$ cat config.mk
export PLATFORM = asap7
export DESIGN_NAME = cam_cfg_sequencer_flat
export DESIGN_NICKNAME = d
export VERILOG_FILES = /design/src/rtl/cam_cfg_sequencer_if.sv /design/src/rtl/cam_cfg_sequencer.sv /design/src/flat_wrapper.sv
export SDC_FILE = /design/constraint.sdc
export NUM_CORES = 1
export LEC_CHECK = 0
export ABC_CLOCK_PERIOD_IN_PS = 439
export BUFFER_PORTS_ARGS = -buffer_cell BUFx2_ASAP7_75t_R
export CORE_MARGIN = 1.2
export CORE_UTILIZATION = 35
export CORNER = TC
export DETAILED_ROUTE_END_ITERATION = 6
export PLACE_DENSITY_LB_ADDON = 0.1
export SLEW_MARGIN = 20
export SYNTH_ARGS = -nofsm -noshare
export SYNTH_HDL_FRONTEND = slang
export SYNTH_SLANG_ARGS = --single-unit
$ cat constraint.sdc
# times in ps, capacitances in fF
create_clock -name clk_i -period 439 [get_ports clk_i]
set_input_delay 21.95 -clock clk_i [delete_from_list [all_inputs] [get_ports clk_i]]
set_output_delay 21.95 -clock clk_i [all_outputs]
set_load 1 [all_outputs]
$ cat src/rtl/cam_cfg_sequencer_if.sv
// SCCB write request/acknowledge channel between the camera config sequencer and the SCCB master.
interface cam_cfg_sequencer_if;
  logic       req;
  logic [7:0] addr;
  logic [7:0] data;
  logic       ack;
  logic       err;

  modport master (output req, addr, data, input ack, err);
  modport slave  (input req, addr, data, output ack, err);
endinterface

$ cat src/rtl/cam_cfg_sequencer.sv
// Camera bring-up: walks a {addr,data} ROM issuing SCCB writes (with ms delays and NACK retries),
// then drops SKIP_FRAMES frames before enabling pixel capture.
module cam_cfg_sequencer #(
  parameter int unsigned CLK_HZ      = 100_000_000,
  parameter int unsigned TABLE_LEN   = 64,
  parameter int unsigned MAX_RETRY   = 3,
  parameter int unsigned SKIP_FRAMES = 2,
  parameter logic [63:0][15:0] ROM = '{
    0: 16'h1280, 1: 16'hFF0A, 2: 16'h1204, 3: 16'h1100, 4: 16'h0C00, 5: 16'h3E00,
    6: 16'h8C00, 7: 16'h0400, 8: 16'h40D0, 9: 16'h3A04, 10: 16'h1418, 11: 16'h4F40,
    12: 16'h5034, 13: 16'h510C, 14: 16'h5217, 15: 16'h5329, 16: 16'h5440, 17: 16'h581E,
    18: 16'h3DC0, 19: 16'hFF01, 20: 16'h1711, 21: 16'h1861, 22: 16'h3292, 23: 16'h1903,
    24: 16'h1A7B, 25: 16'h0300, default: 16'hFFFF}
) (
  input  logic                clk_i,
  input  logic                rst_i,
  input  logic                start_cam_i,
  input  logic                vsync_i,
  cam_cfg_sequencer_if.master sccb,
  output logic                busy_o,
  output logic                capture_en_o,
  output logic                error_o,
  output logic [5:0]          idx_o
);
  localparam int unsigned DIV = (CLK_HZ / 1000 > 0) ? CLK_HZ / 1000 : 1;
  localparam int unsigned TW  = (DIV > 1) ? $clog2(DIV) : 1;
  localparam int unsigned RW  = (MAX_RETRY > 0) ? $clog2(MAX_RETRY + 1) : 1;
  localparam int unsigned SW  = (SKIP_FRAMES > 0) ? $clog2(SKIP_FRAMES + 1) : 1;
  localparam logic [5:0]  LAST       = 6'(TABLE_LEN - 1);
  localparam logic [15:0] END_MARK   = 16'hFFFF;
  localparam logic [7:0]  DELAY_ADDR = 8'hFF;

  typedef enum logic [2:0] {
    S_IDLE, S_FETCH, S_ISSUE, S_WAIT, S_DELAY, S_SKIP, S_DONE, S_ERROR
  } state_t;

  localparam state_t END_STATE = (SKIP_FRAMES == 0) ? S_DONE : S_SKIP;

  state_t          state, state_d;
  logic [5:0]      idx, idx_d;
  logic [RW-1:0]   retry, retry_d;
  logic [15:0]     entry, entry_d;
  logic [TW-1:0]   tick_cnt, tick_d;
  logic [7:0]      ms_cnt, ms_d;
  logic [SW-1:0]   skip_cnt, skip_d;
  logic            start_q, start_edge;
  logic            vs_meta, vs_sync, vs_q;
  logic            vs_rise, tick, req;
  logic [15:0]     rom_word;
  state_t          adv_state;
  logic [5:0]      adv_idx;

  assign rom_word = ROM[idx];
  assign vs_rise  = vs_sync & ~vs_q;
  assign tick     = (tick_cnt == TW'(DIV - 1));

  // Moving past the last table slot ends the walk instead of wrapping idx.
  assign adv_state = (idx == LAST) ? END_STATE : S_FETCH;
  assign adv_idx   = (idx == LAST) ? idx : idx + 6'd1;

  always_comb begin
    state_d = state;
    idx_d   = idx;
    retry_d = retry;
    entry_d = entry;
    tick_d  = '0;
    ms_d    = ms_cnt;
    skip_d  = skip_cnt;
    unique case (state)
      S_IDLE, S_DONE, S_ERROR: begin
        if (start_edge) begin
          state_d = S_FETCH;
          idx_d   = '0;
          retry_d = '0;
        end
      end
      S_FETCH: begin
        entry_d = rom_word;
        ms_d    = '0;
        skip_d  = '0;
        if (rom_word == END_MARK)              state_d = END_STATE;
        else if (rom_word[15:8] != DELAY_ADDR) state_d = S_ISSUE;
        else if (rom_word[7:0] != 8'd0)        state_d = S_DELAY;
        else begin
          state_d = adv_state;
          idx_d   = adv_idx;
        end
      end
      S_ISSUE, S_WAIT: begin
        state_d = S_WAIT;
        if (sccb.ack) begin
          if (!sccb.err) begin
            retry_d = '0;
            state_d = adv_state;
            idx_d   = adv_idx;
          end else if (retry < RW'(MAX_RETRY)) begin
            // Re-fetching the same entry gives the mandatory idle cycle before re-issue.
            retry_d = retry + RW'(1);
            state_d = S_FETCH;
          end else begin
            state_d = S_ERROR;
          end
        end
      end
      S_DELAY: begin
        tick_d = tick ? '0 : tick_cnt + TW'(1);
        if (tick) begin
          if (ms_cnt == entry[7:0] - 8'd1) begin
            state_d = adv_state;
            idx_d   = adv_idx;
          end else begin
            ms_d = ms_cnt + 8'd1;
          end
        end
      end
      S_SKIP: begin
        if (vs_rise) begin
          if (skip_cnt == SW'(SKIP_FRAMES - 1)) state_d = S_DONE;
          else                                  skip_d  = skip_cnt + SW'(1);
        end
      end
      default: state_d = S_IDLE;
    endcase
  end

  always_ff @(posedge clk_i) begin
    if (rst_i) begin
      state      <= S_IDLE;
      idx        <= '0;
      retry      <= '0;
      entry      <= '0;
      tick_cnt   <= '0;
      ms_cnt     <= '0;
      skip_cnt   <= '0;
      start_q    <= 1'b0;
      start_edge <= 1'b0;
      vs_meta    <= 1'b0;
      vs_sync    <= 1'b0;
      vs_q       <= 1'b0;
    end else begin
      state      <= state_d;
      idx        <= idx_d;
      retry      <= retry_d;
      entry      <= entry_d;
      tick_cnt   <= tick_d;
      ms_cnt     <= ms_d;
      skip_cnt   <= skip_d;
      start_q    <= start_cam_i;
      start_edge <= start_cam_i & ~start_q;
      vs_meta    <= vsync_i;
      vs_sync    <= vs_meta;
      vs_q       <= vs_sync;
    end
  end

  // Outputs decode straight from state so reset drops req on the very next cycle.
  assign req          = (state == S_ISSUE) || (state == S_WAIT);
  assign sccb.req     = req;
  assign sccb.addr    = req ? entry[15:8] : 8'h00;
  assign sccb.data    = req ? entry[7:0]  : 8'h00;
  assign busy_o       = !((state == S_IDLE) || (state == S_DONE) || (state == S_ERROR));
  assign capture_en_o = (state == S_DONE);
  assign error_o      = (state == S_ERROR);
  assign idx_o        = idx;
endmodule

$ cat src/flat_wrapper.sv
// flat-port wrapper written by rule: the top's interface ports become plain ports
module cam_cfg_sequencer_flat 
#(
  parameter int unsigned CLK_HZ      = 100_000_000,
  parameter int unsigned TABLE_LEN   = 64,
  parameter int unsigned MAX_RETRY   = 3,
  parameter int unsigned SKIP_FRAMES = 2,
  parameter logic [63:0][15:0] ROM = '{
    0: 16'h1280, 1: 16'hFF0A, 2: 16'h1204, 3: 16'h1100, 4: 16'h0C00, 5: 16'h3E00,
    6: 16'h8C00, 7: 16'h0400, 8: 16'h40D0, 9: 16'h3A04, 10: 16'h1418, 11: 16'h4F40,
    12: 16'h5034, 13: 16'h510C, 14: 16'h5217, 15: 16'h5329, 16: 16'h5440, 17: 16'h581E,
    18: 16'h3DC0, 19: 16'hFF01, 20: 16'h1711, 21: 16'h1861, 22: 16'h3292, 23: 16'h1903,
    24: 16'h1A7B, 25: 16'h0300, default: 16'hFFFF}
)
  (clk_i, rst_i, start_cam_i, vsync_i, busy_o, capture_en_o, error_o, idx_o, sccb_req, sccb_addr, sccb_data, sccb_ack, sccb_err);
  cam_cfg_sequencer_if sccb_i ();
  input  logic clk_i;
  input  logic rst_i;
  input  logic start_cam_i;
  input  logic vsync_i;
  output logic busy_o;
  output logic capture_en_o;
  output logic error_o;
  output logic [5:0] idx_o;
  output wire logic [$bits(sccb_i.req)-1:0] sccb_req;
  output wire logic [$bits(sccb_i.addr)-1:0] sccb_addr;
  output wire logic [$bits(sccb_i.data)-1:0] sccb_data;
  input wire logic [$bits(sccb_i.ack)-1:0] sccb_ack;
  input wire logic [$bits(sccb_i.err)-1:0] sccb_err;
  assign sccb_req = sccb_i.req;
  assign sccb_addr = sccb_i.addr;
  assign sccb_data = sccb_i.data;
  assign sccb_i.ack = sccb_ack;
  assign sccb_i.err = sccb_err;
  cam_cfg_sequencer #(.CLK_HZ(CLK_HZ), .TABLE_LEN(TABLE_LEN), .MAX_RETRY(MAX_RETRY), .SKIP_FRAMES(SKIP_FRAMES), .ROM(ROM)) u_core (.clk_i(clk_i), .rst_i(rst_i), .start_cam_i(start_cam_i), .vsync_i(vsync_i), .sccb(sccb_i), .busy_o(busy_o), .capture_en_o(capture_en_o), .error_o(error_o), .idx_o(idx_o));
endmodule
$ cat asap7_excerpts/config.mk
# Excerpt of asap7/config.mk
# The design's config.mk overrides what is set with ?=.
export DONT_USE_CELLS          = *x1p*_ASAP7* *xp*_ASAP7*
export DONT_USE_CELLS          += SDF* ICG*
export MIN_ROUTING_LAYER       ?= M2
export MIN_CLK_ROUTING_LAYER   ?= M4
export MAX_ROUTING_LAYER       ?= M7
$ cat asap7_excerpts/tech.lef
# Excerpt of asap7/lef/asap7_tech_1x_201209.lef
LAYER M2
  TYPE ROUTING ;
  DIRECTION HORIZONTAL ;
  WIDTH 0.018 ;
  PITCH 0.045 0.036 ;
END M2
LAYER M3
  TYPE ROUTING ;
  DIRECTION VERTICAL ;
  PITCH 0.036 ;
  WIDTH 0.018 ;
END M3
LAYER M4
  TYPE ROUTING ;
  DIRECTION HORIZONTAL ;
  PITCH 0.048 ;
  WIDTH 0.024 ;
END M4
LAYER M5
  TYPE ROUTING ;
  DIRECTION VERTICAL ;
  PITCH 0.048 ;
  WIDTH 0.024 ;
END M5
LAYER M6
  TYPE ROUTING ;
  DIRECTION HORIZONTAL ;
  PITCH 0.064 ;
  WIDTH 0.032 ;
END M6
LAYER M7
  TYPE ROUTING ;
  DIRECTION VERTICAL ;
  PITCH 0.064 ;
  WIDTH 0.032 ;
  TYPE ROUTING ;
  DIRECTION VERTICAL ;
END M7
# Excerpt of asap7/lef/asap7sc7p5t_28_R_1x_220121a.lef
SITE asap7sc7p5t
  CLASS CORE ;
  SIZE 0.054 BY 0.270 ;
END asap7sc7p5t
$ cat asap7_excerpts/setRC.tcl
# Excerpt of asap7/setRC.tcl
# kohm/um and fF/um, for estimates until the routed wires are extracted.
set_layer_rc -layer M2 -resistance 4.62311E-02 -capacitance 1.84542E-01
set_layer_rc -layer M3 -resistance 3.63251E-02 -capacitance 1.53955E-01
set_layer_rc -layer M4 -resistance 2.03083E-02 -capacitance 1.89434E-01
set_layer_rc -layer M5 -resistance 1.93005E-02 -capacitance 1.71593E-01
set_layer_rc -layer M6 -resistance 1.18619E-02 -capacitance 1.76146E-01
set_layer_rc -layer M7 -resistance 1.25311E-02 -capacitance 1.47030E-01
set_wire_rc -signal -resistance 3.23151E-02 -capacitance 1.73323E-01
set_wire_rc -clock -resistance 5.13971E-02 -capacitance 1.44549E-01
$ cat asap7_excerpts/cells.lib
/* Excerpt of the cell library that the flow read, with its values unchanged. It holds, for a
   selection of cell families, the type with the most total area after synthesis of the first run.
   Some cells of the worst setup path after synthesis of the first run are included. Delay tables
   are given for some arcs of that path. The other tables are samples, cut to their first index
   points. Units and nominal conditions, the same in each file, are given once. Everything else is
   left out. */
/* asap7/lib/NLDM/asap7sc7p5t_AO_RVT_TT_nldm_211120.lib.gz */
library (asap7sc7p5t_AO_RVT_TT_nldm_211120) {
  delay_model : table_lookup;
  capacitive_load_unit (1,ff);
  leakage_power_unit : "1pW";
  time_unit : "1ps";
  voltage_unit : "1V";
  nom_temperature : 25;
  nom_voltage : 0.7;
  operating_conditions (PVT_0P7V_25C) {
    process : 1;
    temperature : 25;
    voltage : 0.7;
  }
  cell (AO21x1_ASAP7_75t_R) {
    area : 0.08748;
    leakage_power () {
      value : 121.333;
    }
    pin (Y) {
      direction : output;
      function : "(A1 * A2) + (B)";
    }
    pin (A1) {
      direction : input;
      capacitance : 0.556025;
    }
    pin (A2) {
      direction : input;
      capacitance : 0.57002;
    }
    pin (B) {
      direction : input;
      capacitance : 0.570737;
    }
  }
}
/* asap7/lib/NLDM/asap7sc7p5t_INVBUF_RVT_TT_nldm_220122.lib.gz */
library (asap7sc7p5t_INVBUF_RVT_TT_nldm_211120) {
  lu_table_template (delay_template_7x7_x1) {
    variable_1 : input_net_transition;
    variable_2 : total_output_net_capacitance;
  }
  cell (BUFx12f_ASAP7_75t_R) {
    area : 0.26244;
    pin (Y) {
      direction : output;
      function : "A";
      timing () {
        related_pin : "A";
        timing_sense : positive_unate;
        timing_type : combinational;
        cell_fall (delay_template_7x7_x1) {
          index_1 ("5, 10, 20, 40, 80, 160, 320");
          index_2 ("5.76, 11.52, 23.04, 46.08, 92.16, 184.32, 368.64");
          values ( \
            "16.2531, 18.6136, 22.5512, 29.5339, 42.7988, 68.9533, 121.104", \
            "18.1214, 20.4883, 24.4453, 31.4325, 44.7167, 70.8636, 122.995", \
            "21.6225, 23.9807, 27.9103, 34.9016, 48.1752, 74.3416, 126.496", \
            "27.5888, 30.0249, 34.0631, 41.1239, 54.4568, 80.5981, 132.747", \
            "35.7581, 38.3931, 42.6129, 49.87, 63.2443, 89.4197, 141.538", \
            "46.9161, 49.8208, 54.4359, 61.9201, 75.4442, 101.596, 153.748", \
            "62.2664, 65.6266, 70.7808, 78.7848, 92.6449, 118.666, 170.649" \
          );
        }
      }
    }
    pin (A) {
      direction : input;
      capacitance : 2.34288;
    }
  }
}
/* asap7/lib/NLDM/asap7sc7p5t_OA_RVT_TT_nldm_211120.lib.gz */
library (asap7sc7p5t_OA_RVT_TT_nldm_211120) {
  lu_table_template (delay_template_7x7_x1) {
    variable_1 : input_net_transition;
    variable_2 : total_output_net_capacitance;
  }
  cell (OA21x2_ASAP7_75t_R) {
    area : 0.10206;
    pin (Y) {
      direction : output;
      function : "(A1 * B) + (A2 * B)";
      timing () {
        related_pin : "A2";
        timing_sense : positive_unate;
        timing_type : combinational;
        cell_fall (delay_template_7x7_x1) {
          index_1 ("5, 10, 20, 40, 80, 160, 320");
          index_2 ("1.44, 2.88, 5.76, 11.52, 23.04, 46.08, 92.16");
          values ( \
            "23.7496, 27.2029, 32.9431, 43.0255, 62.0723, 99.6304, 174.522", \
            "25.1128, 28.5773, 34.3032, 44.415, 63.4473, 101.005, 175.893", \
            "28.2634, 31.7266, 37.4671, 47.5623, 66.6215, 104.268, 179.098", \
            "34.282, 37.7652, 43.53, 53.5663, 72.6427, 110.264, 185.039", \
            "42.9291, 46.6267, 52.5942, 62.9456, 82.053, 119.585, 194.456", \
            "55.0393, 59.0121, 65.3016, 75.7632, 95.0174, 132.842, 207.39", \
            "71.4792, 75.9554, 82.7653, 93.5677, 112.82, 150.28, 225.441" \
          );
        }
      }
    }
    pin (A1) {
      direction : input;
      capacitance : 0.554684;
    }
    pin (A2) {
      direction : input;
      capacitance : 0.584891;
    }
    pin (B) {
      direction : input;
      capacitance : 0.572654;
    }
  }
}
/* asap7/lib/NLDM/asap7sc7p5t_SEQ_RVT_TT_nldm_220123.lib */
library (asap7sc7p5t_SEQ_RVT_TT_nldm_220123) {
  power_lut_template (passive_power_template_7x1) {
    variable_1 : input_transition_time;
  }
  cell (DFFHQNx1_ASAP7_75t_R) {
    area : 0.2916;
    leakage_power () {
      value : 229.737;
    }
    pin (QN) {
      direction : output;
      function : "IQN";
    }
    pin (CLK) {
      direction : input;
      capacitance : 0.474736;
      internal_power () {
        when : "(!D * !QN)";
        fall_power (passive_power_template_7x1) {
          index_1 ("5, 10");
          values ( \
            "0.573837, 0.570405" \
          );
        }
      }
    }
    pin (D) {
      direction : input;
      capacitance : 0.558822;
    }
    ff (IQN,IQNN) {
      clocked_on : "CLK";
      next_state : "!D";
    }
  }
}
/* asap7/lib/NLDM/asap7sc7p5t_SIMPLE_RVT_TT_nldm_211120.lib.gz */
library (asap7sc7p5t_SIMPLE_RVT_TT_nldm_211120) {
  power_lut_template (power_template_7x7_x1) {
    variable_1 : input_transition_time;
    variable_2 : total_output_net_capacitance;
  }
  cell (AND3x1_ASAP7_75t_R) {
    area : 0.08748;
    leakage_power () {
      value : 100.76;
    }
    pin (Y) {
      direction : output;
      function : "(A * B * C)";
    }
    pin (A) {
      direction : input;
      capacitance : 0.589755;
    }
    pin (B) {
      direction : input;
      capacitance : 0.553015;
    }
    pin (C) {
      direction : input;
      capacitance : 0.55229;
    }
  }
  cell (NAND2x1_ASAP7_75t_R) {
    area : 0.08748;
    leakage_power () {
      value : 91.2355;
    }
    pin (Y) {
      direction : output;
      function : "(!A) + (!B)";
      internal_power () {
        related_pin : "B";
        rise_power (power_template_7x7_x1) {
          index_1 ("5, 10, 20");
          index_2 ("0.72, 1.44");
          values ( \
            "0.193895, 0.201608", \
            "0.186267, 0.19231", \
            "0.178721, 0.183319" \
          );
        }
      }
    }
    pin (A) {
      direction : input;
      capacitance : 0.990183;
    }
    pin (B) {
      direction : input;
      capacitance : 0.990331;
    }
  }
}
### Yosys cells after proc, flatten, opt, wreduce, memory -nomap -nowiden

Memory sizes are Yosys's and may differ from the RTL's. A register that Yosys moved wholly into a read port is not among the register bits.
Cells that the tools add are included.

| storage, ports and cells | value |
|---|---|
| flip-flop bits (word level) | 59 |
| bits in latches | 0 |
| bits in writable memories | 0 |
| ROM bits | 1024 |
| bits of input ports | 6 |
| output and inout port bits | 26 |
| logic and storage cells | 109 |
| memories kept | 1 |

| cells by class | value |
|---|---|
| $add $sub $neg | 6 |
| multiply operators | 0 |
| div/mod/pow operators | 0 |
| magnitude comparators | 2 |
| equality and inequality tests | 26 |
| shifts and indexed selects | 0 |
| mux-type cells | 39 |
| bitwise operators | 5 |
| reduce and logical (&&, ||, !) cells | 18 |

Memories:

| name | words | width | read ports | clocked after Yosys merged registers in | write ports | RTL line | source |
|---|---|---|---|---|---|---|---|
| (name not given) | 64 | 16 | 1 | 1 | 0 | cam_cfg_sequencer.sv:53 | `assign rom_word = ROM[idx];` |

Operators with widths:

| operator | number |
|---|---|
| 6-bit 2-to-1 mux | 11 |
| 3-bit 2-to-1 mux | 12 |
| 8-bit 2-to-1 mux | 4 |
| 6-bit one-hot mux with 4 select lines | 1 |
| 17-bit by 1-bit adder with 17-bit output (second input constant) | 1 |
| 17-bit == test (second input constant) | 1 |
| 16-bit == test (second input constant) | 1 |
| 16-bit 2-to-1 mux | 1 |
| 8-bit one-hot mux with 2 select lines | 1 |
| 3-bit one-hot mux with 5 select lines | 1 |
| 2-bit != test (second input constant) | 7 |
| 3-bit == test (second input constant) | 4 |
| 2-bit 2-to-1 mux | 6 |
| 2-bit by 1-bit != test with 1-bit output (second input constant) | 5 |
| 9-bit AND reduction | 1 |
| 8-bit by 1-bit adder with 8-bit output (second input constant) | 1 |
| 8-bit == test | 1 |
| 8-bit != test (second input constant) | 1 |
| 2-bit one-hot mux with 2 select lines | 2 |
| 8-bit nonzero test | 1 |
| 8-bit by 1-bit subtractor with 8-bit output (second input constant) | 1 |
| 6-bit by 7-bit less-than comparator with 1-bit output (second input constant) | 1 |
| 6-bit by 1-bit adder with 6-bit output (second input constant) | 1 |
| 3-bit by 2-bit == test with 1-bit output (second input constant) | 2 |
| other kinds (18) | 28 |

### Longest topological paths before layout

Gate-level depths: netlist of the first run.

| depth | value |
|---|---|
| word-level depth | 9 |
| mapped depth | 15 |
| depth with buffers taken out | 13 |

### Worst setup path after synthesis of the first run

Ideal clock, no wire load.

| timing | value |
|---|---|
| path kind | reg-to-reg |
| from | register u_core.rom_word[14] (netlist name) |
| to | register u_core.rom_word[9] (netlist name) |
| setup time | 20.8 ps |
| data arrival time | 450.8 ps |
| data required time | 418.2 ps |
| path slack | -32.6 ps |
| stages on the path, launching flop included | 14 |
| buffers on the path | 2 |
| clock period less this slack | 471.6 ps |
| cell sequence | DFFHQNx1 -> OR4x1 -> OR5x1 -> AO222x2 -> AO221x1 -> BUFx6f -> OR3x1 -> OA21x2 -> NAND2x2 -> INVx5 -> BUFx12f -> OA21x2 -> OA211x2 -> OAI21x1 |

### The excerpt's cells in the synthesized netlist of the first run

Cells by type:

| cell type | number | area (µm²) |
|---|---|---|
| DFFHQNx1 | 75 | 21.870 |
| NAND2x1 | 49 | 4.287 |
| AND3x1 | 43 | 3.762 |
| AO21x1 | 36 | 3.149 |
| OA21x2 | 24 | 2.449 |
| BUFx12f | 1 | 0.262 |
| other types (30) | 290 | 27.687 |
| all cells | 518 | 63.467 |

### Slew, load and delay along the worst setup path after synthesis of the first run

Ideal clock, no wire load.

| launch | value |
|---|---|
| path kind | reg-to-reg |
| clock arrival at the launching flip-flop | 0.0 ps |

Arc by arc:

| cell type | timing arc | transitions | slew at the input (ps) | fanout | load (fF) | arc delay (ps) |
|---|---|---|---|---|---|---|
| DFFHQNx1 | CLK to QN | rise to fall | 0.0 | 2 | 1.52 | 49.4 |
| OR4x1 | D to Y | fall to fall | 25.5 | 1 | 0.51 | 39.3 |
| OR5x1 | E to Y | fall to fall | 12.6 | 4 | 2.76 | 58.2 |
| AO222x2 | C2 to Y | fall to fall | 30.7 | 1 | 0.48 | 45.2 |
| AO221x1 | C to Y | fall to fall | 12.3 | 2 | 1.71 | 35.9 |
| BUFx6f | A to Y | fall to fall | 18.9 | 10 | 5.99 | 23.2 |
| OR3x1 | B to Y | fall to fall | 11.6 | 1 | 0.58 | 28.3 |
| OA21x2 | A2 to Y | fall to fall | 11.1 | 2 | 2.41 | 27.8 |
| NAND2x2 | A to Y | fall to rise | 14.6 | 9 | 8.18 | 27.4 |
| INVx5 | A to Y | rise to fall | 43.1 | 7 | 8.29 | 19.0 |
| BUFx12f | A to Y | fall to fall | 21.2 | 10 | 5.84 | 22.0 |
| OA21x2 | A2 to Y | fall to fall | 8.8 | 3 | 1.88 | 25.8 |
| OA211x2 | B to Y | fall to fall | 12.9 | 1 | 1.10 | 36.8 |
| OAI21x1 | A1 to Y | fall to rise | 14.4 | 1 | 0.56 | 12.6 |

| end of the path | value |
|---|---|
| data arrival time | 450.8 ps |
| data required time | 418.3 ps |
| path slack | -32.6 ps |

==> impl_metrics.json, run 1 <==
{
  "synth_flop_cell": "DFFHQNx1",
  "clockBufferDepth": 2,
  "fin_hold_ws_ps": 4.47,
  "fin_crit_ps": 438,
  "path_class": "flip-flop to flip-flop",
  "post_drt_wl_per_cell_um": 1.85,
  "intPower_uw": 676,
  "slew_headroom_pct": 62.4,
  "synth_area_leaders": "DFFHQNx1 34%, NAND2x1 6.8%, AND3x1 5.9%",
  "pwr-share-comb_pct": 58.2,
  "crit_path_frequent_cell": "OR4x1",
  "dieArea_um2": 252,
  "ioPinCount": 32,
  "ant_nets": 0,
  "cap_violations": 0,
  "ys_warn_count": 1,
  "worst_slack_ps": 1.34,
  "swShare_pct": 36.6,
  "cts_sinks": 75,
  "syn2layout_area_growth_pct": 26.9,
  "post-place-ws_ps": -32.0,
  "p_leak_uw": 0.0878,
  "yosys.cell_types.count": 36,
  "yosys.area_share.simple_pct": 30.0,
  "gr-total-overflow": 0,
  "critical_path.max_stage_delay_ps": 65,
  "synth_area_um2": 63.5,
  "drc_errors": 0,
  "routed_wl_um": 1410,
  "numCtsBuffers": 9,
  "clkLatencyLatePin_ps": 64,
  "fin_nets": 663,
  "root_buffer": "BUFx4",
  "cts.clk_slew.worst_paths_ps": 25,
  "core_area_um2": 177,
  "synthesis.nets": 524,
  "hold_viol": 0,
  "synthArstFlopShare_pct": 0,
  "die_width_um": 15.9,
  "synth_xor_area_share_pct": 3.79,
  "critical_path_buf_inv_count": 3,
  "rows": 49,
  "end_kind": "flip-flop",
  "crit_arrival_ps": 496,
  "route.m3.wl_um": 695,
  "avgSynthCellArea_um2": 0.123,
  "route.layer.m2.wl_um": 600,
  "ys_seq_elements": 75,
  "irDropWorstVdd_v": 0.00290,
  "slowest_stage": "DFFHQNx1",
  "path_max_fanout": 8,
  "die_y_um": 15.9,
  "hold_path_class": "input port to flip-flop",
  "synthAdderAreaFrac_pct": 0,
  "slew_viol_final": 0,
  "firstDrtPassIters": 4,
  "grt_max_degree": 36,
  "viasPerCell": 6.65,
  "cp_cell_sequence": "XOR2x2, OA31x2, OR4x1, OR4x1, OA21x2, BUFx3, OAI21x1, OR2x2, INVx4, BUFx3, OR4x1, OA211x2",
  "pwr-share-clk_pct": 13.8,
  "seq_area_frac_synth_pct": 34.5,
  "worstMarginPinSlew_ps": 120,
  "io_buffers": 31,
  "finalCoreUtilization_pct": 45.4,
  "cp.required_ps": 497,
  "worstSetupStartpointType": "flip-flop",
  "dp_hpwl_um": 1060,
  "grt_pass1_wl_um": 2250,
  "grt_pass1_vias": 4709,
  "netlist_instances": 518,
  "wl_m4_um": 83,
  "synth_largest_area_cell": "DFFHQNx1",
  "run_status": "complete, no violations",
  "synth_comb_area_leader": "simple AND/OR/NAND/NOR gates",
  "diodes": 0,
  "vias": 5051,
  "skew_ps": 4.52,
  "track_usage_pct": 6.91,
  "synth_top_area_share_pct": 34.5,
  "period_share_pct": 99.7,
  "fill_cells": 954,
  "fmax_mhz": 2280,
  "rsz0062_at_grt": "yes",
  "initial_core_util_pct": 35.8,
  "drive_gt1_share_pct": 44.4,
  "switchingPower_uw": 391,
  "synth-compound-area-share_pct": 23.5,
  "power_frac_seq_pct": 28.0,
  "cts_tree": "built",
  "drtIter0Drc": 105,
  "finalWeightedCongestion": 0.550,
  "powerDensity_mw_per_mm2": 13200,
  "finalSetupViolCount": 0,
  "htree_levels": 3,
  "cpLargestDelayFamily": "simple AND/OR/NAND/NOR gates"
}
## Yosys cell counts, types with 3 or more instances
| cell | instances |
|---|---|
| OR3x1 | 26 |
| BUFx3 | 3 |
| NAND3x1 | 6 |
| DFFHQNx1 | 75 |
| OR2x2 | 17 |
| OA211x2 | 26 |
| OA21x2 | 24 |
| BUFx2 | 26 |
| OR4x1 | 17 |
| AO21x1 | 36 |
| NAND2x1 | 49 |
| XNOR2x2 | 10 |
| OAI21x1 | 14 |
| AND4x1 | 9 |
| XOR2x2 | 5 |
| INVx1 | 56 |
| AOI211x1 | 3 |
| NOR2x1 | 12 |
| AO221x1 | 10 |
| AOI21x1 | 11 |
| AND2x2 | 21 |
| AND3x1 | 43 |
## kinds of logic (layout without fill, tap and decap cells)
| logic type | count (synthesis) | count (layout) |
|---|---|---|
| buf+inv | 90 | 232 |
| xor+xnor | 15 | 15 |
| flops | 75 | 75 |
| compound gates | 132 | 133 |
| simple gates | 206 | 207 |
## cell type report
class	count	area, um^2	area share [%]
clock buffers	14	1.76	2.19
clock inverters	2	0.146	0.181
inverters	59	2.77	3.44
multi-input cells	355	37.2	46.2
flip-flops and latches	75	21.9	27.2
well taps	98	2.86	3.55
repair buffers	156	13.9	17.2
repair inverters	1	0.0583	0.0724
## metal layers
layer | global-route usage (%) | vias to the layer above | part of all wire, %
M6 | 0 | 0 | 0
M5 | 1.73 | 0 | 2.0
M1 | - | 2083 | -
M7 | 0 | - | 0
M4 | 1.86 | 36 | 5.9
M2 | 16.1 | 2726 | 43
M3 | 13.8 | 206 | 49
## worst register-to-register path, delay by kind of cell, from the launching register on
kind | cells | stage delay [ps]
DFF | 1 | 65
AOI/OAI and AO/OA | 4 | 118
and+or+nand+nor | 4 | 150
xor gates and xnor gates | 1 | 35
buffers and inverters | 3 | 65
## timing repair
action	in CTS	in global routing
pin swaps	12	7
resized for setup	4	12
setup endpoints to repair	16	16
setup buffers	3	8
hold buffers	7	0
endpoints found under the hold margin	13	0
gates cloned	2	1
## per-stage QoR
step | std cells | TNS (ps) | power, uW | instance area, um^2
floorplan | 518 | -231 | 746 | 63.8
global placement | 723 | -334 | 896 | 76.2
detailed placement | 723 | -358 | 896 | 76.2
CTS | 751 | -0.365 | 1050 | 79.2
global route | 760 | -76.7 | 1110 | 80.5
finish | 760 | 0 | 1070 | 80.5
## flip-flops by register name, summed over array words and instances (netlist names)
signal / flops
u_core.start_q: 1
u_core.tick_cnt: 17
u_core.vs_meta: 1
u_core.idx_o: 6
u_core.ms_cnt: 8
u_core.vs_sync: 1
u_core.vs_q: 1
u_core.state: 3
u_core.entry: 16
u_core.rom_word: 16
u_core.start_edge: 1
u_core.skip_cnt: 2
u_core.retry: 2
## path summary, 6_finish.rpt
kind	startpoint	end	slack (ps)	cells after the start
max	u_core.entry[4]	u_core.rom_word[14]	1	12
min	rst_i	u_core.ms_cnt[3]	4	3
max reg2reg	u_core.entry[4]	u_core.rom_word[14]	1	12
min reg2reg	u_core.vs_meta	u_core.vs_sync	50	1
## power groups by stage
stage               Sequential (uW)  Combinational [uW]  Clock (uW)
global placement                308                 588           0
CTS                             299                 600         149
global route                    301                 649         157
finish                          298                 621         147
floorplan                       307                 439           0
detailed placement              308                 588           0
## layout by cell type, fill, tap and decap left out, types with 24 or more instances in the layout
cell type and instances:
AND3x1 43, BUFx3 104, OR3x1 26, INVx1 53
NAND2x1 46, BUFx2 38, OA21x2 24, DFFHQNx1 75
AO21x1 36, OA211x2 26
No activity file was read; power rests on OpenSTA's default activity.
==> run 2, diff against run 1 <==
--- a/config.mk
+++ b/config.mk
@@ -5,6 +5,7 @@
 export SDC_FILE = /design/constraint.sdc
 export NUM_CORES = 1
 export LEC_CHECK = 0
+export ABC_AREA = 1
 export ABC_CLOCK_PERIOD_IN_PS = 439
 export BUFFER_PORTS_ARGS = -buffer_cell BUFx2_ASAP7_75t_R
 export CORE_MARGIN = 1.2
==> impl_metrics.json, run 2 <==
{
  "run_status": "complete, no violations",
  "routed_wl_um": 1430,
  "numCtsBuffers": 9,
  "final_cell_mix": "83 x INVx1, 73 x DFFHQNx1, 69 x NAND2x1",
  "ant_nets": 0,
  "die_width_um": 16.5,
  "vias": 5033,
  "final_common_cell": "INVx1",
  "firstDrtPassIters": 3,
  "rsz0062_at_grt": "yes",
  "fin_nets": 702,
  "die_y_um": 16.5,
  "diodes": 0,
  "worstHoldStart": "start_cam_i",
  "worstSetupStartpointType": "flip-flop",
  "ioPinCount": 32,
  "hold_viol": 0,
  "synthesis.nets": 602,
  "period_share_pct": 98.5,
  "powerDensity_mw_per_mm2": 12000,
  "post-place-ws_ps": -4.02,
  "worst_slack_ps": 6.56,
  "critical_path.max_stage_delay_ps": 74,
  "yosys.cell_types.count": 30,
  "largest_reg_flops": 17,
  "drc_errors": 0,
  "slowest_stage": "DFFHQNx1",
  "skew_ps": 4.69,
  "ys_seq_elements": 75,
  "clockBufferDepth": 2,
  "htree_levels": 3,
  "viasPerCell": 6.27,
  "track_usage_pct": 6.59,
  "synth_top_area_share_pct": 31.5,
  "grt_pass1_wl_um": 2290,
  "grt_pass1_vias": 4621,
  "fin_crit_ps": 432,
  "synth_flop_cell": "DFFHQNx1",
  "path_max_fanout": 8,
  "syn2layout_area_growth_pct": 19.5,
  "cts_sinks": 75,
  "fmax_mhz": 2310,
  "slew_viol_final": 0,
  "seq_area_frac_synth_pct": 31.5,
  "initial_core_util_pct": 36.0,
  "drive_gt1_share_pct": 29.4,
  "synth_area_leaders": "DFFHQNx1 31%, AOI21x1 9.4%, NAND2x1 9.1%",
  "cap_violations": 0,
  "largest-register": "u_core.tick_cnt",
  "path_class": "flip-flop to flip-flop",
  "synth_commonest_cells": "89 x INVx1, 75 x DFFHQNx1, 72 x NAND2x1, 56 x AOI21x1, 54 x NOR2x1",
  "ys_warn_count": 1,
  "cp.required_ps": 491,
  "io_buffers": 31,
  "design_area_um2": 83.1,
  "root_buffer": "BUFx4",
  "dpl_cell_area_um2": 77.6,
  "slew_headroom_pct": 60.7,
  "cts_tree": "built",
  "core_area_um2": 193,
  "critical_path.startpoint": "u_core.entry[1]",
  "post_drt_wl_per_cell_um": 1.78,
  "finalSetupViolCount": 0,
  "clkLatencyLatePin_ps": 65,
  "avgSynthCellArea_um2": 0.117,
  "p_leak_uw": 0.0849,
  "yosysMostFrequentCell": "INVx1",
  "synthArstFlopShare_pct": 0,
  "irDropWorstVdd_v": 0.00299,
  "netlist_instances": 596,
  "synth_largest_area_cell": "DFFHQNx1",
  "grt_max_degree": 32,
  "dieArea_um2": 272,
  "finalWeightedCongestion": 0.558,
  "end_kind": "flip-flop",
  "rows": 51,
  "synth_area_um2": 69.5,
  "dp_hpwl_um": 1080,
  "gr-total-overflow": 0,
  "hold_path_class": "input port to flip-flop",
  "worstMarginPinSlew_ps": 126,
  "crit_arrival_ps": 485,
  "cts.clk_slew.worst_paths_ps": 25,
  "drtIter0Drc": 105,
  "cp_cell_sequence": "BUFx6f, XNOR2x2, NAND2x1, NAND2x1, OAI21x1, NOR2x1, NAND2x1, NOR2x1, AOI21x1, BUFx6f, NOR3x1, OAI21x1, BUFx3, NOR2x1, NOR2x1, BUFx3, AOI21x1, NAND2x1",
  "reg2reg_from": "u_core.entry[1]"
}
## run 2: cell types whose count changed after synthesis, moves of 15 or more
cell / change
AOI21x1: +45
NOR2x1: +42
INVx1: +33
NAND2x1: +23
OA211x2: -23
OAI21x1: +19
OR3x1: -18
OR2x2: -15
## run 2: worst paths after layout
kind | cells after the start | slack (ps) | end
setup reg to reg | 18 | 7 | u_core.rom_word[5]
hold / removal | 4 | 7 | u_core.start_edge
hold reg to reg | 1 | 50 | u_core.vs_sync
setup / recovery | 18 | 7 | u_core.rom_word[5]
## run 2: where the power goes
part | internal [uW] | switching [uW] | total (uW)
combinational | 220 | 329 | 548
clock | 70.1 | 78.1 | 148
sequential | 266 | 32.5 | 299
## run 2: area by class of cell
cell class                      count  area [um^2]
Timing Repair Buffer              117         10.6
Tap cell                          102         2.97
Fill cell                        1040          110
Clock buffer                       12         1.53
Clock inverter                      4        0.350
Sequential cell                    75         21.9
Inverter                           94         4.30
Multi-Input combinational cell    399         41.5
## run 2: timing repair
item                                    4_1_cts  5_1_grt
hold endpoints to repair                      3        0
cloned                                        0        1
endpoints found under the setup margin       10       17
hold buffers                                  4        0
pin swaps                                     9       25
gates resized for setup                       0       15
setup buffers                                 7       21
## run 2: metrics by stage
stage | total power (uW) | std cells | setup TNS (ps) | hold slack [ps] | util, %
2_1_floorplan | 734 | 596 | -20.7 | 25.2 | -
3_3_place_gp | 838 | 754 | -33.2 | 44.0 | 40.1
3_5_place_dp | 838 | 754 | -22.6 | 44.2 | 40.1
4_1_cts | 988 | 781 | 0 | 3.62 | 41.6
5_1_grt | 1040 | 803 | -119 | 3.24 | 43.0
6_report | 995 | 803 | 0 | 6.93 | 43.0
## run 2: worst max-delay path, delay by kind of cell, from the launching register on
kind	cells	cell delay, ps
AND/OR/NAND/NOR	9	142
XOR/XNOR	1	35
flip-flops	1	74
buffers and inverters	4	106
AO/OA/AOI/OAI	4	59
## run 2: routing by layer
layer	wire length, um	GRT usage (%)	vias to the layer above	part of all wire, %
M2	662	16.7	2735	46
M1	-	-	2119	-
M4	76	1.47	30	5.3
M3	658	12.1	149	46
M6	0	0	0	0
M7	0	0	-	0
M5	32	1.97	0	2.2
## run 2: logic make-up after synthesis
logic type | after synthesis | synth area share [%]
and+or+nand+nor | 249 | 34.9
AOI/OAI and AO/OA | 141 | 22.0
buffers and inverters | 122 | 9.56
DFF | 75 | 31.5
xor gates and xnor gates | 9 | 2.12
==> run 3, diff against run 2 <==
--- a/config.mk
+++ b/config.mk
@@ -6,12 +6,14 @@
 export NUM_CORES = 1
 export LEC_CHECK = 0
 export ABC_AREA = 1
-export ABC_CLOCK_PERIOD_IN_PS = 439
+export ABC_CLOCK_PERIOD_IN_PS = 460
 export BUFFER_PORTS_ARGS = -buffer_cell BUFx2_ASAP7_75t_R
+export CORE_ASPECT_RATIO = 0.7
 export CORE_MARGIN = 1.2
 export CORE_UTILIZATION = 35
 export CORNER = TC
 export DETAILED_ROUTE_END_ITERATION = 6
+export HOLD_SLACK_MARGIN = 6.0
 export PLACE_DENSITY_LB_ADDON = 0.1
 export SLEW_MARGIN = 20
 export SYNTH_ARGS = -nofsm -noshare
==> constraint.sdc (replaced) <==
# times in ps, capacitances in fF
create_clock -name clk_i -period 460 [get_ports clk_i]
set_input_delay 23 -clock clk_i [delete_from_list [all_inputs] [get_ports clk_i]]
set_output_delay 23 -clock clk_i [all_outputs]
set_load 1 [all_outputs]
==> impl_metrics.json, run 3 (same netlist as run 2, synthesis figures left out) <==
{
  "run_status": "complete, no violations",
  "drc_errors": 0,
  "cap_violations": 0,
  "slew_headroom_pct": 61.0,
  "hold_path_class": "input port to flip-flop",
  "drive_gt1_share_pct": 24.1,
  "clkLatencyLatePin_ps": 65,
  "worstHoldStart": "sccb_ack",
  "rows": 43,
  "path_max_fanout": 7,
  "cts.clk_slew.worst_paths_ps": 25,
  "core_area_um2": 195,
  "dp_hpwl_um": 1120,
  "diodes": 0,
  "io_buffers": 31,
  "cpLargestDelayFamily": "simple AND/OR/NAND/NOR gates",
  "whs_endpoint": "u_core.retry[0]",
  "p_leak_uw": 0.0765,
  "worstSetupStartpointType": "flip-flop",
  "fmax_mhz": 2260,
  "slowest_stage": "DFFHQNx1",
  "path_class": "flip-flop to flip-flop",
  "viasPerCell": 6.59,
  "largest_reg_flops": 17,
  "syn2layout_area_growth_pct": 13.6,
  "gr-total-overflow": 0,
  "fin_crit_ps": 442,
  "routed_wl_um": 1450,
  "largest-register": "u_core.tick_cnt",
  "vias": 4959,
  "irDropWorstVdd_v": 0.00349,
  "clockBufferDepth": 2,
  "dpl_cell_area_um2": 74.8,
  "ioPinCount": 32,
  "cts_tree": "built",
  "period_share_pct": 96.1,
  "grt_max_degree": 32,
  "final.setup.tns_ps": 0,
  "finalCoreUtilization_pct": 40.5,
  "design_area_um2": 79.0,
  "fill_cells": 994,
  "firstDrtPassIters": 2,
  "reg2reg_depth": 15,
  "critical_path_buf_inv_count": 3,
  "numCtsBuffers": 9,
  "finalWeightedCongestion": 0.552,
  "track_usage_pct": 6.60,
  "initial_core_util_pct": 35.7,
  "rrSetupSlack_ps": 18,
  "worstMarginPinSlew_ps": 125,
  "r2r-end": "u_core.rom_word[5]",
  "post-place-ws_ps": -1.28,
  "multi_input_area_um2": 41.1,
  "final_common_cell": "INVx1",
  "die_y_um": 14.2,
  "worst_slack_ps": 18.0,
  "end_kind": "flip-flop",
  "root_buffer": "BUFx4",
  "drtIter0Drc": 73,
  "htree_levels": 3,
  "slew_viol_final": 0,
  "die_width_um": 19.2,
  "dieArea_um2": 273,
  "skew_ps": 4.91,
  "regArea_um2": 21.9,
  "post_drt_wl_per_cell_um": 1.92,
  "crit_arrival_ps": 494,
  "finalSetupViolCount": 0,
  "critical_path.max_stage_delay_ps": 60,
  "cp.required_ps": 512,
  "cts_sinks": 75,
  "final_cell_mix": "89 x INVx1, 73 x DFFHQNx1, 71 x NAND2x1",
  "hold_viol": 0,
  "crit_cells": 15,
  "ant_nets": 0,
  "crit_path_frequent_cell": "BUFx6f",
  "holdPathStages": 4,
  "grt_pass1_wl_um": 2250,
  "grt_pass1_vias": 4288,
  "reg2reg_from": "u_core.entry[1]",
  "cp_cell_sequence": "BUFx6f, NAND3x2, XOR2x1, XOR2x1, NOR2x1, NAND3x1, OAI21x1, BUFx6f, AOI21x1, OAI21x1, BUFx6f, NOR2x2, NOR2x1, OR3x1, NAND2x1",
  "powerDensity_mw_per_mm2": 11800,
  "fin_nets": 668
}
==> run 3: power breakdown <==
group          total [uW]  internal, uW  switching (uW)
Sequential            286           254            31.6
Clock                 142          71.1            70.6
Combinational         502           192             310
==> run 3: tightest hold or removal path: stages <==
cell and delay, ps:
BUFx2 15, INVx1 13, OAI21x1 10, OA211x2 35
==> run 3: through the flow <==
step / total power [uW] / hold slack, ps / instances
finish: 929 / 16.3 / 753
global route: 969 / 13.8 / 753
CTS: 923 / 6.15 / 739
detailed placement: 779 / 46.6 / 715
global placement: 780 / 46.3 / 715
floorplan: 699 / 26.3 / 596
==> run 3: timing repair <==
action                     CTS  global route
hold buffers                 4             2
hold endpoints to repair     3             2
setup endpoints to repair    4            15
setup buffers                4            12
pin swaps                    2             4
gates resized for setup      0            11
==> run 3: routing by layer <==
metal,wire length [um],vias up,track usage (%)
M7,0,-,0
M6,0,0,0
M5,22,0,1.22
M4,114,29,2.54
M3,596,211,10.9
M2,715,2668,17.7
M1,-,2051,-
==> run 3: final cells by class <==
type	instances	share of cell area, %
multi-input cells	399	52.1
inverters	94	5.34
well taps	86	3.18
repair buffers	83	9.25
clock inverters	2	0.222
flip-flops and latches	75	27.7
clock buffers	14	2.20
==> run 3: worst max-delay path by stage <==
stage | start | to | slack, ps
floorplan | u_core.entry[2] | u_core.rom_word[11] | 12
global placement | u_core.entry[1] | u_core.rom_word[9] | 0.8
finish | u_core.entry[1] | u_core.rom_word[5] | 18
detailed placement | u_core.entry[1] | u_core.rom_word[9] | -1
global route | u_core.entry[1] | u_core.rom_word[12] | -1
CTS | u_core.entry[1] | u_core.rom_word[9] | 1
